## src/rtl/stripe_sched_pkg.sv

```systemverilog
// Shared PHY definitions for the stripe scheduler: FSM encoding, byte width
// default and the index-width helper.
package stripe_sched_pkg;

    localparam logic [0:0] ST_IDLE  = 1'b0;
    localparam logic [0:0] ST_BURST = 1'b1;

    localparam int DATA_W_DEF = 8;

    // Width needed to index n items; never less than one bit.
    function automatic int clog2_min1(input int n);
        int w;
        w = 0;
        while ((1 << w) < n) w++;
        return (w < 1) ? 1 : w;
    endfunction

endpackage

```

## src/rtl/stripe_sched_rr_arb.sv

```systemverilog
// Combinational rotate-priority arbiter: first requester searching upward from
// last_grant+1, wrapping at NUM_REQ.
module rr_arb
    import stripe_sched_pkg::*;
#(
    parameter int NUM_REQ = 4
) (
    input  logic [NUM_REQ-1:0]             req,
    input  logic [clog2_min1(NUM_REQ)-1:0] last_grant,
    output logic [NUM_REQ-1:0]             grant,
    output logic                           valid
);

    localparam int GW = clog2_min1(NUM_REQ);

    logic [GW-1:0] idx;

    // NOTE: every output of a combinational block gets a default first so no
    // path through the block leaves it unassigned, which would infer a latch.
    always_comb begin
        grant = '0;
        valid = 1'b0;
        idx   = '0;
        for (int k = 1; k <= NUM_REQ; k++) begin
            idx = GW'((int'(last_grant) + k) % NUM_REQ);
            if (!valid && req[idx]) begin
                grant[idx] = 1'b1;
                valid      = 1'b1;
            end
        end
    end

endmodule

```

## src/rtl/stripe_sched.sv

```systemverilog
// Round-robin burst scheduler feeding the byte striper: fixed even-length grants
// aligned to even slots, one registered byte per clk_2f cycle.
module stripe_sched
    import stripe_sched_pkg::*;
#(
    parameter int NUM_REQ = 4,
    parameter int DATA_W  = DATA_W_DEF,
    parameter int BURST   = 2
) (
    input  logic                           clk_2f,
    input  logic                           reset_L,
    input  logic                           enable,
    input  logic                           pause,
    input  logic [NUM_REQ-1:0]             fifo_empty,
    input  logic [NUM_REQ*DATA_W-1:0]      fifo_data,
    output logic [NUM_REQ-1:0]             fifo_pop,
    output logic [DATA_W-1:0]              data_mux,
    output logic                           valid_mux,
    output logic [clog2_min1(NUM_REQ)-1:0] grant_id,
    output logic                           busy
);

    localparam int GW = clog2_min1(NUM_REQ);
    localparam int CW = clog2_min1(BURST);

    logic [0:0]         state;
    logic               phase;
    logic [CW-1:0]      slot_cnt;
    logic               drained;
    logic [GW-1:0]      last_grant;

    logic [NUM_REQ-1:0] win_oh;
    logic               win_valid;
    logic [GW-1:0]      win_idx;
    logic               start;
    logic               burst_pop;
    logic [GW-1:0]      sel_idx;
    logic [DATA_W-1:0]  sel_byte;
    logic [NUM_REQ-1:0] pop_vec;

    rr_arb #(.NUM_REQ(NUM_REQ)) u_arb (
        .req        (~fifo_empty),
        .last_grant (last_grant),
        .grant      (win_oh),
        .valid      (win_valid)
    );

    always_comb begin
        win_idx = '0;
        for (int i = 0; i < NUM_REQ; i++) begin
            if (win_oh[i]) win_idx = GW'(i);
        end
    end

    // New bursts only open on even slots so byte pairs stay stripe-aligned.
    assign start     = (state == ST_IDLE) && !phase && enable && !pause && win_valid;
    assign burst_pop = (state == ST_BURST) && !drained && !fifo_empty[grant_id];
    assign sel_idx   = (state == ST_IDLE) ? win_idx : grant_id;
    assign sel_byte  = fifo_data[sel_idx*DATA_W +: DATA_W];

    always_comb begin
        pop_vec = '0;
        if (start)          pop_vec = win_oh;
        else if (burst_pop) pop_vec[grant_id] = 1'b1;
    end

    // Reset must silence the pop at once, even though it is combinational.
    assign fifo_pop = reset_L ? pop_vec : '0;
    assign busy     = (state == ST_BURST);

    // NOTE: sequential state uses non-blocking assignments so every register
    // samples the pre-edge values regardless of statement order.
    always_ff @(posedge clk_2f or negedge reset_L) begin
        if (!reset_L) begin
            state      <= ST_IDLE;
            phase      <= 1'b0;
            slot_cnt   <= '0;
            drained    <= 1'b0;
            last_grant <= GW'(NUM_REQ - 1);
            grant_id   <= '0;
            data_mux   <= '0;
            valid_mux  <= 1'b0;
        end else begin
            phase <= ~phase;
            case (state)
                ST_IDLE: begin
                    if (start) begin
                        data_mux   <= sel_byte;
                        valid_mux  <= 1'b1;
                        grant_id   <= win_idx;
                        last_grant <= win_idx;
                        slot_cnt   <= CW'(1);
                        state      <= ST_BURST;
                    end else begin
                        valid_mux <= 1'b0;
                    end
                end
                default: begin
                    if (burst_pop) begin
                        data_mux  <= sel_byte;
                        valid_mux <= 1'b1;
                    end else begin
                        valid_mux <= 1'b0;
                        drained   <= 1'b1;
                    end
                    // Bursts always run to full length to keep slot parity.
                    if (slot_cnt == CW'(BURST - 1)) begin
                        slot_cnt <= '0;
                        drained  <= 1'b0;
                        state    <= ST_IDLE;
                    end else begin
                        slot_cnt <= slot_cnt + CW'(1);
                    end
                end
            endcase
        end
    end

endmodule

```

## config.mk

```make
export PLATFORM = asap7
export DESIGN_NAME = stripe_sched
export DESIGN_NICKNAME = d
export VERILOG_FILES = /design/src/rtl/stripe_sched_pkg.sv /design/src/rtl/stripe_sched_rr_arb.sv /design/src/rtl/stripe_sched.sv
export SDC_FILE = /design/constraint.sdc
export NUM_CORES = 1
export LEC_CHECK = 0
export ABC_AREA = 1
export BUFFER_PORTS_ARGS = -buffer_cell BUFx2_ASAP7_75t_R
export CORE_UTILIZATION = 55
export CORNER = TC
export CTS_CLUSTER_SIZE = 24
export DETAILED_ROUTE_END_ITERATION = 8
export GPL_TIMING_DRIVEN = 0
export PLACE_DENSITY = 0.83
export SLEW_MARGIN = 20
export SYNTH_ARGS = -nofsm -noshare
export SYNTH_HDL_FRONTEND = slang
export SYNTH_SLANG_ARGS = --single-unit
export TNS_END_PERCENT = 5
```

## constraint.sdc

```tcl
# times in ps, capacitances in fF
create_clock -name clk_2f -period 475 [get_ports clk_2f]
set_clock_uncertainty 10 [all_clocks]
set_input_delay 95 -clock clk_2f [delete_from_list [all_inputs] [get_ports clk_2f]]
set_output_delay 95 -clock clk_2f [all_outputs]
set_load 1 [all_outputs]
```

==> flow_summary.ini, run 1 <==
[run_status]
status = finished, violations left
violations = negative setup slack

[sta]
setup_slack_ps = -9.78
fmax_mhz = 2060
finalCritPeriodShare_pct = 102
setup_viol = 4
post-route-min-period_ps = 485
final_hold_viol_count = 0
worstMarginPinSlew_ps = 101
drv_slew = 0
relSlewSlack_pct = 68.5
rsz0062_at_grt = yes

[global_route]
grt_pass1_vias = 2295
track_usage_pct = 8.77
overflow = 0
grt_first_pass_wirelength_um = 993
grt_max_degree = 22

[worst_setup_path]
crit_path_start_kind = flop
path_max_fanout = 6
worstPathRequired_ps = 370
crit_arrival_ps = 380
cp-end-kind = output port
path_class = reg -> out

[die]
die_h_um = 9.26
start_util_pct = 57.5
die_area_sq_um = 85.8
pin_count = 56
chipWidth_um = 9.26
rows = 26
design.core.area_sq_um = 50.4

[synthesis]
synth_adder_area_share_pct = 0
synth_compound_area_share_pct = 27.5
yosys.area_share.simple_pct = 34.7
synthCells = 244
seq_area_frac_synth_pct = 22.2
synth_cell_types = 34
synth_comb_area_leader = simple AND/OR/NAND/NOR gates
syn-cell-area_sq_um = 29.0
yosys_warnings = 1
ys_seq_elements = 17
avgSynthCellArea_sq_um = 0.119
synth_xor_area_share_pct = 1.21

[placed_design]
place_congestion = 0.532
port_buffers = 55
dp_cells = 367
hpwlAfterDp_um = 468
pre_cts_ws_ps = -8.94

[drt]
wl_m2_um = 210
wl_m4_um = 52
wirelength_um = 579
wl_m3_um = 284
wire_per_inst_um = 1.52
drt_iter0_markers = 58
route.detailed.drc = 0
dr.pass1.iters = 3
via_per_inst = 5.99
num_vias = 2282
ant_nets = 0

[worst_hold_path]
worst_hold_path_type = reg -> reg

[clock_network]
clk_latency_ps = 45
cts_tree = done
clk_pin_slew_worst_paths_ps = 32
numCtsBuffers = 3
htreeDepth = 1
ctsRootBufferMaster = BUFx2
cts_sinks = 17
clock_path_buffers = 2
holdBufCountCts = 0

[cells_and_area]
stdcell_count = 381
drive_above_1_share_pct = 35.9
areaGrowthSynthToFinish_pct = 26.2
finalNetCount = 370
antenna_cells = 0

[power_and_ir_drop]
peakVddDrop_mv = 4.34
power_density_nw_per_um2 = 15500
leakage_nw = 28.4

[job]
drv_cap = 0
-- power breakdown --
| group | switching (W) | internal [W] | leakage [nW] | total (W) |
|---|---|---|---|---|
| Clock | 0.0000134 | 0.00000860 | 0.273 | 0.0000220 |
| Sequential | 0.0000132 | 0.0000693 | 3.05 | 0.0000825 |
| Combinational | 0.000264 | 0.000198 | 25.0 | 0.000462 |
| Total | 0.000291 | 0.000276 | 28.4 | 0.000567 |
-- flip-flops by register name, indices dropped and copies added, names as in the netlist --
| signal | cells |
|---|---|
| data_mux | 8 |
| phase | 1 |
| valid_mux | 1 |
| slot_cnt | 1 |
| drained | 1 |
| grant_id | 2 |
| last_grant | 2 |
| busy | 1 |
-- path summary, 6_finish.rpt --
| kind | start | to | slack (ps) | cells past startpoint |
|---|---|---|---|---|
| hold / removal | phase | phase | 37 | 0 |
| hold reg to reg | phase | phase | 37 | 0 |
| setup / recovery | last_grant[0] | fifo_pop[2] | -10 | 11 |
| max in group asynchronous | reset_L | last_grant[1] | 357 | 1 |
| min in group asynchronous | reset_L | data_mux[7] | 43 | 1 |
| setup reg to reg | last_grant[0] | data_mux[7] | 34 | 17 |
-- critical path, cell delays in order, from the launching register on --
cell,delay (ps)
DFFASRHQNx1,76
BUFx12,34
XOR2x1,30
OAI21x1,21
NAND2x2,18
NAND2x2,14
NOR2x2,21
AO21x2,29
INVx3,12
AO21x1,22
OA211x2,35
BUFx3,20
-- through the flow --
stage	area, sq um	hold slack (ps)	TNS (ps)	utilization, %	power, W
2_1_floorplan	29.7	35.1	0	-	0.000466
3_3_place_gp	35.2	37.4	-8.17	69.9	0.000517
3_5_place_dp	35.2	37.4	-9.60	69.9	0.000521
4_1_cts	36.4	37.0	-27.1	72.2	0.000562
5_1_grt	36.6	38.1	-70.8	72.6	0.000592
6_report	36.6	37.1	-22.1	72.6	0.000567
-- area by class of cell --
| cell class | count | area (sq um) |
|---|---|---|
| buffer | 11 | 1.87 |
| fill | 290 | 13.8 |
| sequential | 17 | 6.44 |
| clock buffer | 4 | 0.292 |
| timing repair buffer | 66 | 5.15 |
| inverter | 46 | 2.11 |
| tie | 17 | 0.744 |
| tap | 52 | 1.52 |
| multi-input combinational | 168 | 18.5 |
-- layer usage --
metal,global-route usage [%],vias to the layer above,part of all wire (%)
M6,0,0,0
M1,-,931,-
M5,3.16,0,5.5
M2,18.9,1200,36
M4,3.16,32,9.0
M3,17.5,119,49
M7,0,-,0
-- cells by family (layout without fill, tap and decap cells) --
family	count (synthesis)	count (layout)
buffers and inverters	58	127
flip-flops	17	17
AO/OA/AOI/OAI	71	71
XOR/XNOR	2	2
other	1	17
AND/OR/NAND/NOR	95	95
-- cells in the mapped netlist --
cell type	instances	share of area, %
AND2x2	13	3.9
AND2x4	1	0.50
AND3x1	12	3.6
AND3x4	1	0.70
AND4x2	1	0.40
AND5x1	1	0.40
AO21x1	10	3.0
AO32x1	1	0.40
AOI21x1	34	14
BUFx12f	3	2.7
BUFx16f	1	1.1
BUFx2	2	0.50
BUFx3	1	0.30
BUFx4f	3	1.2
BUFx6f	1	0.50
BUFx8	1	0.60
DFFASRHQNx1	17	22
INVx1	41	6.2
INVx2	4	0.80
INVx3	1	0.25
NAND2x1	14	4.2
NAND2x2	6	3.0
NAND3x1	11	6.1
NOR2x1	25	7.5
NOR2x2	4	2.0
NOR3x1	2	1.1
OA211x2	1	0.40
OA21x2	3	1.1
OAI21x1	21	8.4
OAI22x1	1	0.50
OR3x1	4	1.2
TIEHIx1	1	0.15
XNOR2x1	1	0.60
XOR2x1	1	0.60
-- layout by cell type, fill, tap and decap left out, types with 6 or more instances in the layout --
cell,synthesis,final
AND2x2,13,13
NAND3x1,11,11
AO21x1,10,9
TIEHIx1,1,17
INVx1,41,41
NOR2x1,25,24
OAI21x1,21,21
NAND2x2,6,6
AND3x1,12,12
AOI21x1,34,34
NAND2x1,14,14
BUFx3,1,11
DFFASRHQNx1,17,17
BUFx2,2,59
-- repair_timing --
action                     4_1_cts  5_1_grt
cloned                           1        0
setup buffers                    8        2
resized for setup                7        0
hold endpoints to repair         0        0
pin swaps                        6        3
setup endpoints to repair        4        4
Power figures use the tool's default switching activity.
==> inputs of run 2 (changes only) <==
--- a/config.mk
+++ b/config.mk
@@ -6,13 +6,13 @@
 export NUM_CORES = 1
 export LEC_CHECK = 0
 export ABC_AREA = 1
-export BUFFER_PORTS_ARGS = -buffer_cell BUFx2_ASAP7_75t_R
-export CORE_UTILIZATION = 55
+export CORE_UTILIZATION = 60
 export CORNER = TC
 export CTS_CLUSTER_SIZE = 24
 export DETAILED_ROUTE_END_ITERATION = 8
+export DONT_BUFFER_PORTS = 1
 export GPL_TIMING_DRIVEN = 0
-export PLACE_DENSITY = 0.83
+export PLACE_DENSITY = 0.78
 export SLEW_MARGIN = 20
 export SYNTH_ARGS = -nofsm -noshare
 export SYNTH_HDL_FRONTEND = slang
==> run 2 against run 1 <==
  * The run now ends clean
  * Final cell count shrank 17%
  * Non-clock buffer count shrank 61
  * Global-route usage shrank 0.40 points
  * Critical path depth shrank 1
  * Worst hold slack lost 26 ps
  * Design area shrank 13%
  * Register-to-register slack gained 14 ps
  * Critical path type unchanged
  * Critical endpoint unchanged
  * Largest cell class unchanged
==> flow_summary.ini, run 2 (synthesized netlist as in run 1, its figures left out) <==
[die]
die_h_um = 8.95
start_util_pct = 62.2
chipWidth_um = 8.95
pin_count = 56
die_area_sq_um = 80.1
design.core.area_sq_um = 46.7
rows = 25

[placed_design]
pre_cts_ws_ps = 25.2
hpwlAfterDp_um = 430
place_congestion = 0.526
port_buffers = 0

[clock_network]
clk_pin_slew_worst_paths_ps = 31
clk_latency_ps = 44
holdBufCountCts = 0
numCtsBuffers = 3
cts_sinks = 17
ctsRootBufferMaster = BUFx2
htreeDepth = 1
clock_path_buffers = 2
cts_tree = done

[worst_hold_path]
worst_hold_path_type = in -> async

[drt]
dr.pass1.iters = 3
route.detailed.drc = 0
via_per_inst = 6.35
num_vias = 2020
drt_iter0_markers = 19
ant_nets = 0
wire_per_inst_um = 1.65
wirelength_um = 525

[power_and_ir_drop]
swShare_pct = 52.9
leakage_nw = 23.2
finalPower_w = 0.000522
seqPwrFrac_pct = 15.7
intPower_w = 0.000246
peakVddDrop_mv = 4.70
combPwrFrac_pct = 80.1
p_switching_w = 0.000276
pwr-share-clk_pct = 4.2
power_density_nw_per_um2 = 16400

[worst_setup_path]
worstPathRequired_ps = 370
rrSetupSlack_ps = 48
path_class = reg -> out
crit_path_start_kind = flop
cp_common_cell = NAND2x2
cp-end-kind = output port
crit_arrival_ps = 359
max_stage_delay_ps = 75
reg2reg_depth = 14
crit_family = compound AO/OA/AOI/OAI gates
reg2reg_to = data_mux[5]
path_buf_inv = 2
cp_cell_sequence = BUFx12f > XOR2x1 > OAI21x1 > NAND2x2 > NAND2x2 > NOR2x2 > AO21x2 > INVx2 > AO21x1 > OA211x2
reg2reg_from = last_grant[0]
crit_path_start = last_grant[0]
slowest_stage = DFFASRHQNx1
path_max_fanout = 10

[global_route]
grt_max_degree = 22
overflow = 0
grt_first_pass_wirelength_um = 857
track_usage_pct = 8.37
grt_pass1_vias = 1939

[cells_and_area]
antenna_cells = 0
n_fill_cell = 298
final_util_pct = 68.3
largest_register_ffs = 8
largest_register = data_mux
drive_above_1_share_pct = 20.9
finalNetCount = 309
regArea_sq_um = 6.44
multi_input_area_sq_um = 18.4
largestRegisters = data_mux (8), grant_id (2), last_grant (2)
areaGrowthSynthToFinish_pct = 9.90
layout_commonest_cell = INVx1
final_cell_mix = INVx1 (41), AOI21x1 (34), NOR2x1 (25), OAI21x1 (21)

[sta]
rsz0062_at_grt = no
fmax_mhz = 2160
hold_ws_ps = 11.4
finalCritPeriodShare_pct = 97.6
setup_slack_ps = 11.3
finalSetupTns_ps = 0
setup_viol = 0
drv_slew = 0
relSlewSlack_pct = 71.4
post-route-min-period_ps = 464
worstMarginPinSlew_ps = 91.6
final_hold_viol_count = 0

[job]
drv_cap = 0

[run_status]
status = finished clean
[run 2: cell count changes in the layout (fill, tap and decap cells not counted)]
cell     previous run  this run
NOR2x1             24        25
BUFx12              1         0
BUFx3              11         4
INVx3               2         1
NOR2x2              5         4
BUFx6f              3         2
INVx2               3         4
BUFx12f             2         3
BUFx2              59         6
[run 2: worst max-delay path by stage]
stage / endpoint / slack (ps) / depth (start not counted)
final: fifo_pop[2] / 11 / 10
after global routing: fifo_pop[2] / 0.2 / 10
after CTS: fifo_pop[2] / 8 / 10
after detailed placement: fifo_pop[2] / 25 / 10
after global placement: fifo_pop[2] / 26 / 10
after floorplan: fifo_pop[2] / 45 / 10
[run 2: power groups by stage]
stage	sequential (W)	clock (W)	combinational, W
2_1_floorplan	0.0000824	0	0.000384
3_3_place_gp	0.0000833	0	0.000411
3_5_place_dp	0.0000837	0	0.000413
4_1_cts	0.0000822	0.0000225	0.000417
5_1_grt	0.0000830	0.0000237	0.000438
6_report	0.0000820	0.0000218	0.000419
[run 2: final cells by class]
cell class	instances	area share [%]
buffer	12	6.31
tap	50	4.57
tie	17	2.33
multi-input combinational	168	57.8
clock buffer	4	0.915
sequential	17	20.2
inverter	46	6.59
timing repair buffer	4	1.28
[run 2: layer usage]
| metal | up-vias | global-route usage, % | routed length, um |
|---|---|---|---|
| M2 | 1068 | 18.9 | 189 |
| M4 | 37 | 3.25 | 51 |
| M7 | - | 0 | 0 |
| M6 | 0 | 0 | 0 |
| M5 | 0 | 3.19 | 41 |
| M3 | 105 | 15.7 | 244 |
| M1 | 810 | - | - |
[run 2: worst reg2reg max path, stage delays in order (launching register included)]
cell and delay, ps:
DFFASRHQNx1 77, BUFx12f 30, XOR2x1 32, OAI21x1 16
NAND2x2 15, NAND2x2 21, NOR2x2 21, BUFx6f 23
NAND3x1 13, NAND2x1 18, OAI21x1 38, BUFx3 43
AND3x1 33, OAI21x1 12, AOI21x1 12
[run 2: timing repair]
| item | 4_1_cts | 5_1_grt |
|---|---|---|
| setup buffers | 3 | 1 |
| endpoints found under the setup margin | 4 | 1 |
| hold endpoints to repair | 0 | 0 |
| pin swaps | 1 | 0 |
| resized for setup | 1 | 0 |
[run 2: per-stage QoR]
stage | cells | area (sq um)
2_1_floorplan | 260 | 29.7
3_3_place_gp | 310 | 31.2
3_5_place_dp | 310 | 31.2
4_1_cts | 317 | 31.7
5_1_grt | 318 | 31.9
6_report | 318 | 31.9
==> inputs of run 3 (changes only) <==
--- a/config.mk
+++ b/config.mk
@@ -5,7 +5,7 @@
 export SDC_FILE = /design/constraint.sdc
 export NUM_CORES = 1
 export LEC_CHECK = 0
-export ABC_AREA = 1
+export CORE_ASPECT_RATIO = 0.5
 export CORE_UTILIZATION = 60
 export CORNER = TC
 export CTS_CLUSTER_SIZE = 24
==> run 3 against run 2 <==
  * Via count down 20%
  * Non-clock buffer count decreased by 6
  * Worst hold slack got worse by 5.9 ps
==> flow_summary.ini, run 3 <==
[run_status]
status = finished clean

[cells_and_area]
n_fill_cell = 189
largest_register_ffs = 8
final_area_sq_um = 22.8
finalNetCount = 221
largest_register = data_mux
largestRegisters = data_mux (8), grant_id (2), last_grant (2)
drive_above_1_share_pct = 36.1
areaGrowthSynthToFinish_pct = 9.59
antenna_cells = 0
stdcell_count = 210
layout_commonest_cell = AND2x2
final_cell_mix = AND2x2 (24), INVx1 (22), DFFASRHQNx1 (17), TIEHIx1 (17), AO221x1 (12)

[clock_network]
ctsRootBufferMaster = BUFx2
clk_pin_slew_worst_paths_ps = 31
ctsResizeCount = 0
cts_tree = done
cts_sinks = 17
post-cts-setup-buffers = 0
holdBufCountCts = 0
htreeDepth = 1
clock_path_buffers = 2
numCtsBuffers = 3
clk_latency_ps = 46

[sta]
worstMarginPinSlew_ps = 90.3
setup_viol = 0
drv_slew = 0
post-route-min-period_ps = 404
finalCritPeriodShare_pct = 85.1
fmax_mhz = 2470
finalSetupTns_ps = 0
final_hold_viol_count = 0
hold_ws_ps = 5.47
rsz0062_at_grt = no
relSlewSlack_pct = 71.8

[drt]
wl_m4_um = 67
num_vias = 1617
ant_nets = 0
wire_per_inst_um = 2.12
wl_m2_um = 159
route.detailed.drc = 0
via_per_inst = 7.70
wl_m3_um = 182
drt_iter0_markers = 83
dr.pass1.iters = 4
wirelength_um = 446

[synthesis]
synth_xor_area_share_pct = 0
synth_top_area_share_pct = 30.9
synth_top_cells_by_count = AND2x2 (24), INVx1 (22), DFFASRHQNx1 (17)
syn-cell-area_sq_um = 20.8
synth_adder_area_share_pct = 0
synthFlopType = DFFASRHQNx1
synth_compound_area_share_pct = 39.0
synth_cell_types = 32
synthCells = 160
synth_comb_area_leader = compound AO/OA/AOI/OAI gates
synth_area_leader_cell = DFFASRHQNx1
async_reset_ff_share_pct = 100
yosys_warnings = 1
synth_most_common_cell = AND2x2
seq_area_frac_synth_pct = 30.9
ys_seq_elements = 17
synthTopCellsByArea = DFFASRHQNx1 (31%), AND2x2 (10%), AO221x1 (8.4%), INVx1 (4.6%), OAI21x1 (4.5%)
avgSynthCellArea_sq_um = 0.130
yosys.area_share.simple_pct = 19.1

[worst_setup_path]
path_max_fanout = 10
worstPathRequired_ps = 370
path_class = reg -> out
crit_path_start_kind = flop
cp-end-kind = output port
crit_arrival_ps = 299

[power_and_ir_drop]
power_density_nw_per_um2 = 9730
leakage_nw = 15.7
peakVddDrop_mv = 2.02

[global_route]
grt_max_degree = 22
overflow = 0
grt_first_pass_wirelength_um = 701
track_usage_pct = 8.91
grt_pass1_vias = 1463

[die]
pin_count = 56
design.core.area_sq_um = 33.5
die_area_sq_um = 63.7
die_h_um = 6.17
rows = 15
start_util_pct = 62.3
chipWidth_um = 10.3

[job]
drv_cap = 0

[placed_design]
dpl-instance-area_sq_um = 22.4
dp_cells = 206
hpwlAfterDp_um = 346
place_congestion = 0.532
port_buffers = 0

[worst_hold_path]
worst_hold_path_type = in -> async
run 3: cell count changes after synthesis, sizes merged, moves of 4 or more:
cell	before	now
INV	46	25
AOI21	34	4
OR3	4	0
AO221	0	16
NAND2	20	5
NOR2	29	4
NAND3	11	1
AND2	14	24
OAI21	21	8
OA211	1	7
AND3	13	5
run 3: layout make-up:
| cell class | count | area, sq um | area share, % |
|---|---|---|---|
| multi-input combinational | 107 | 12.1 | 53.1 |
| sequential | 17 | 6.44 | 28.2 |
| inverter | 25 | 1.15 | 5.04 |
| buffer | 10 | 1.08 | 4.73 |
| tap | 30 | 0.875 | 3.83 |
| tie | 17 | 0.744 | 3.26 |
| clock buffer | 4 | 0.423 | 1.85 |
run 3: worst paths after layout:
kind / startpoint / to / slack (ps) / cells past startpoint
min reg2reg: phase / phase / 37 / 0
max: grant_id[0] / fifo_pop[1] / 71 / 6
min in group clk_2f: phase / phase / 37 / 0
max in group asynchronous: reset_L / last_grant[0] / 426 / 0
min: reset_L / last_grant[1] / 5 / 0
max reg2reg: last_grant[1] / data_mux[5] / 132 / 8
run 3: layer usage:
metal	track usage, %	vias up	share of wire (%)
M7	0	-	0
M6	0	0	0
M5	4.55	0	8.1
M4	3.21	38	15
M3	15.1	147	41
M2	21.2	833	36
M1	-	599	-
run 3: through the flow:
stage                     total power [W]  util (%)  setup WS (ps)
after floorplan                  0.000182         -            117
after global placement           0.000192      67.0            108
after detailed placement         0.000194      67.0            107
after CTS                        0.000222      68.2           71.1
after global routing             0.000230      68.2           61.8
final                            0.000222      68.2           70.6
run 3: cell families (layout without fill, tap and decap cells):
group,after synthesis,after routing
AO/OA/AOI/OAI,64,64
AND/OR/NAND/NOR,43,43
buffers and inverters,35,39
flip-flops,17,17
other,1,17
run 3: critical path, cell delays in order (launching register included):
cell and delay, ps:
DFFASRHQNx1 65, BUFx2 38, NOR2x1 20, AO211x2 32, AOI211x1 21, AO33x2 54, AND2x2 22
run 3: where the power goes:
part	switching (W)	total (W)	internal (W)
combinational	0.0000645	0.000120	0.0000559
sequential	0.00000625	0.0000719	0.0000656
clock	0.0000144	0.0000297	0.0000153
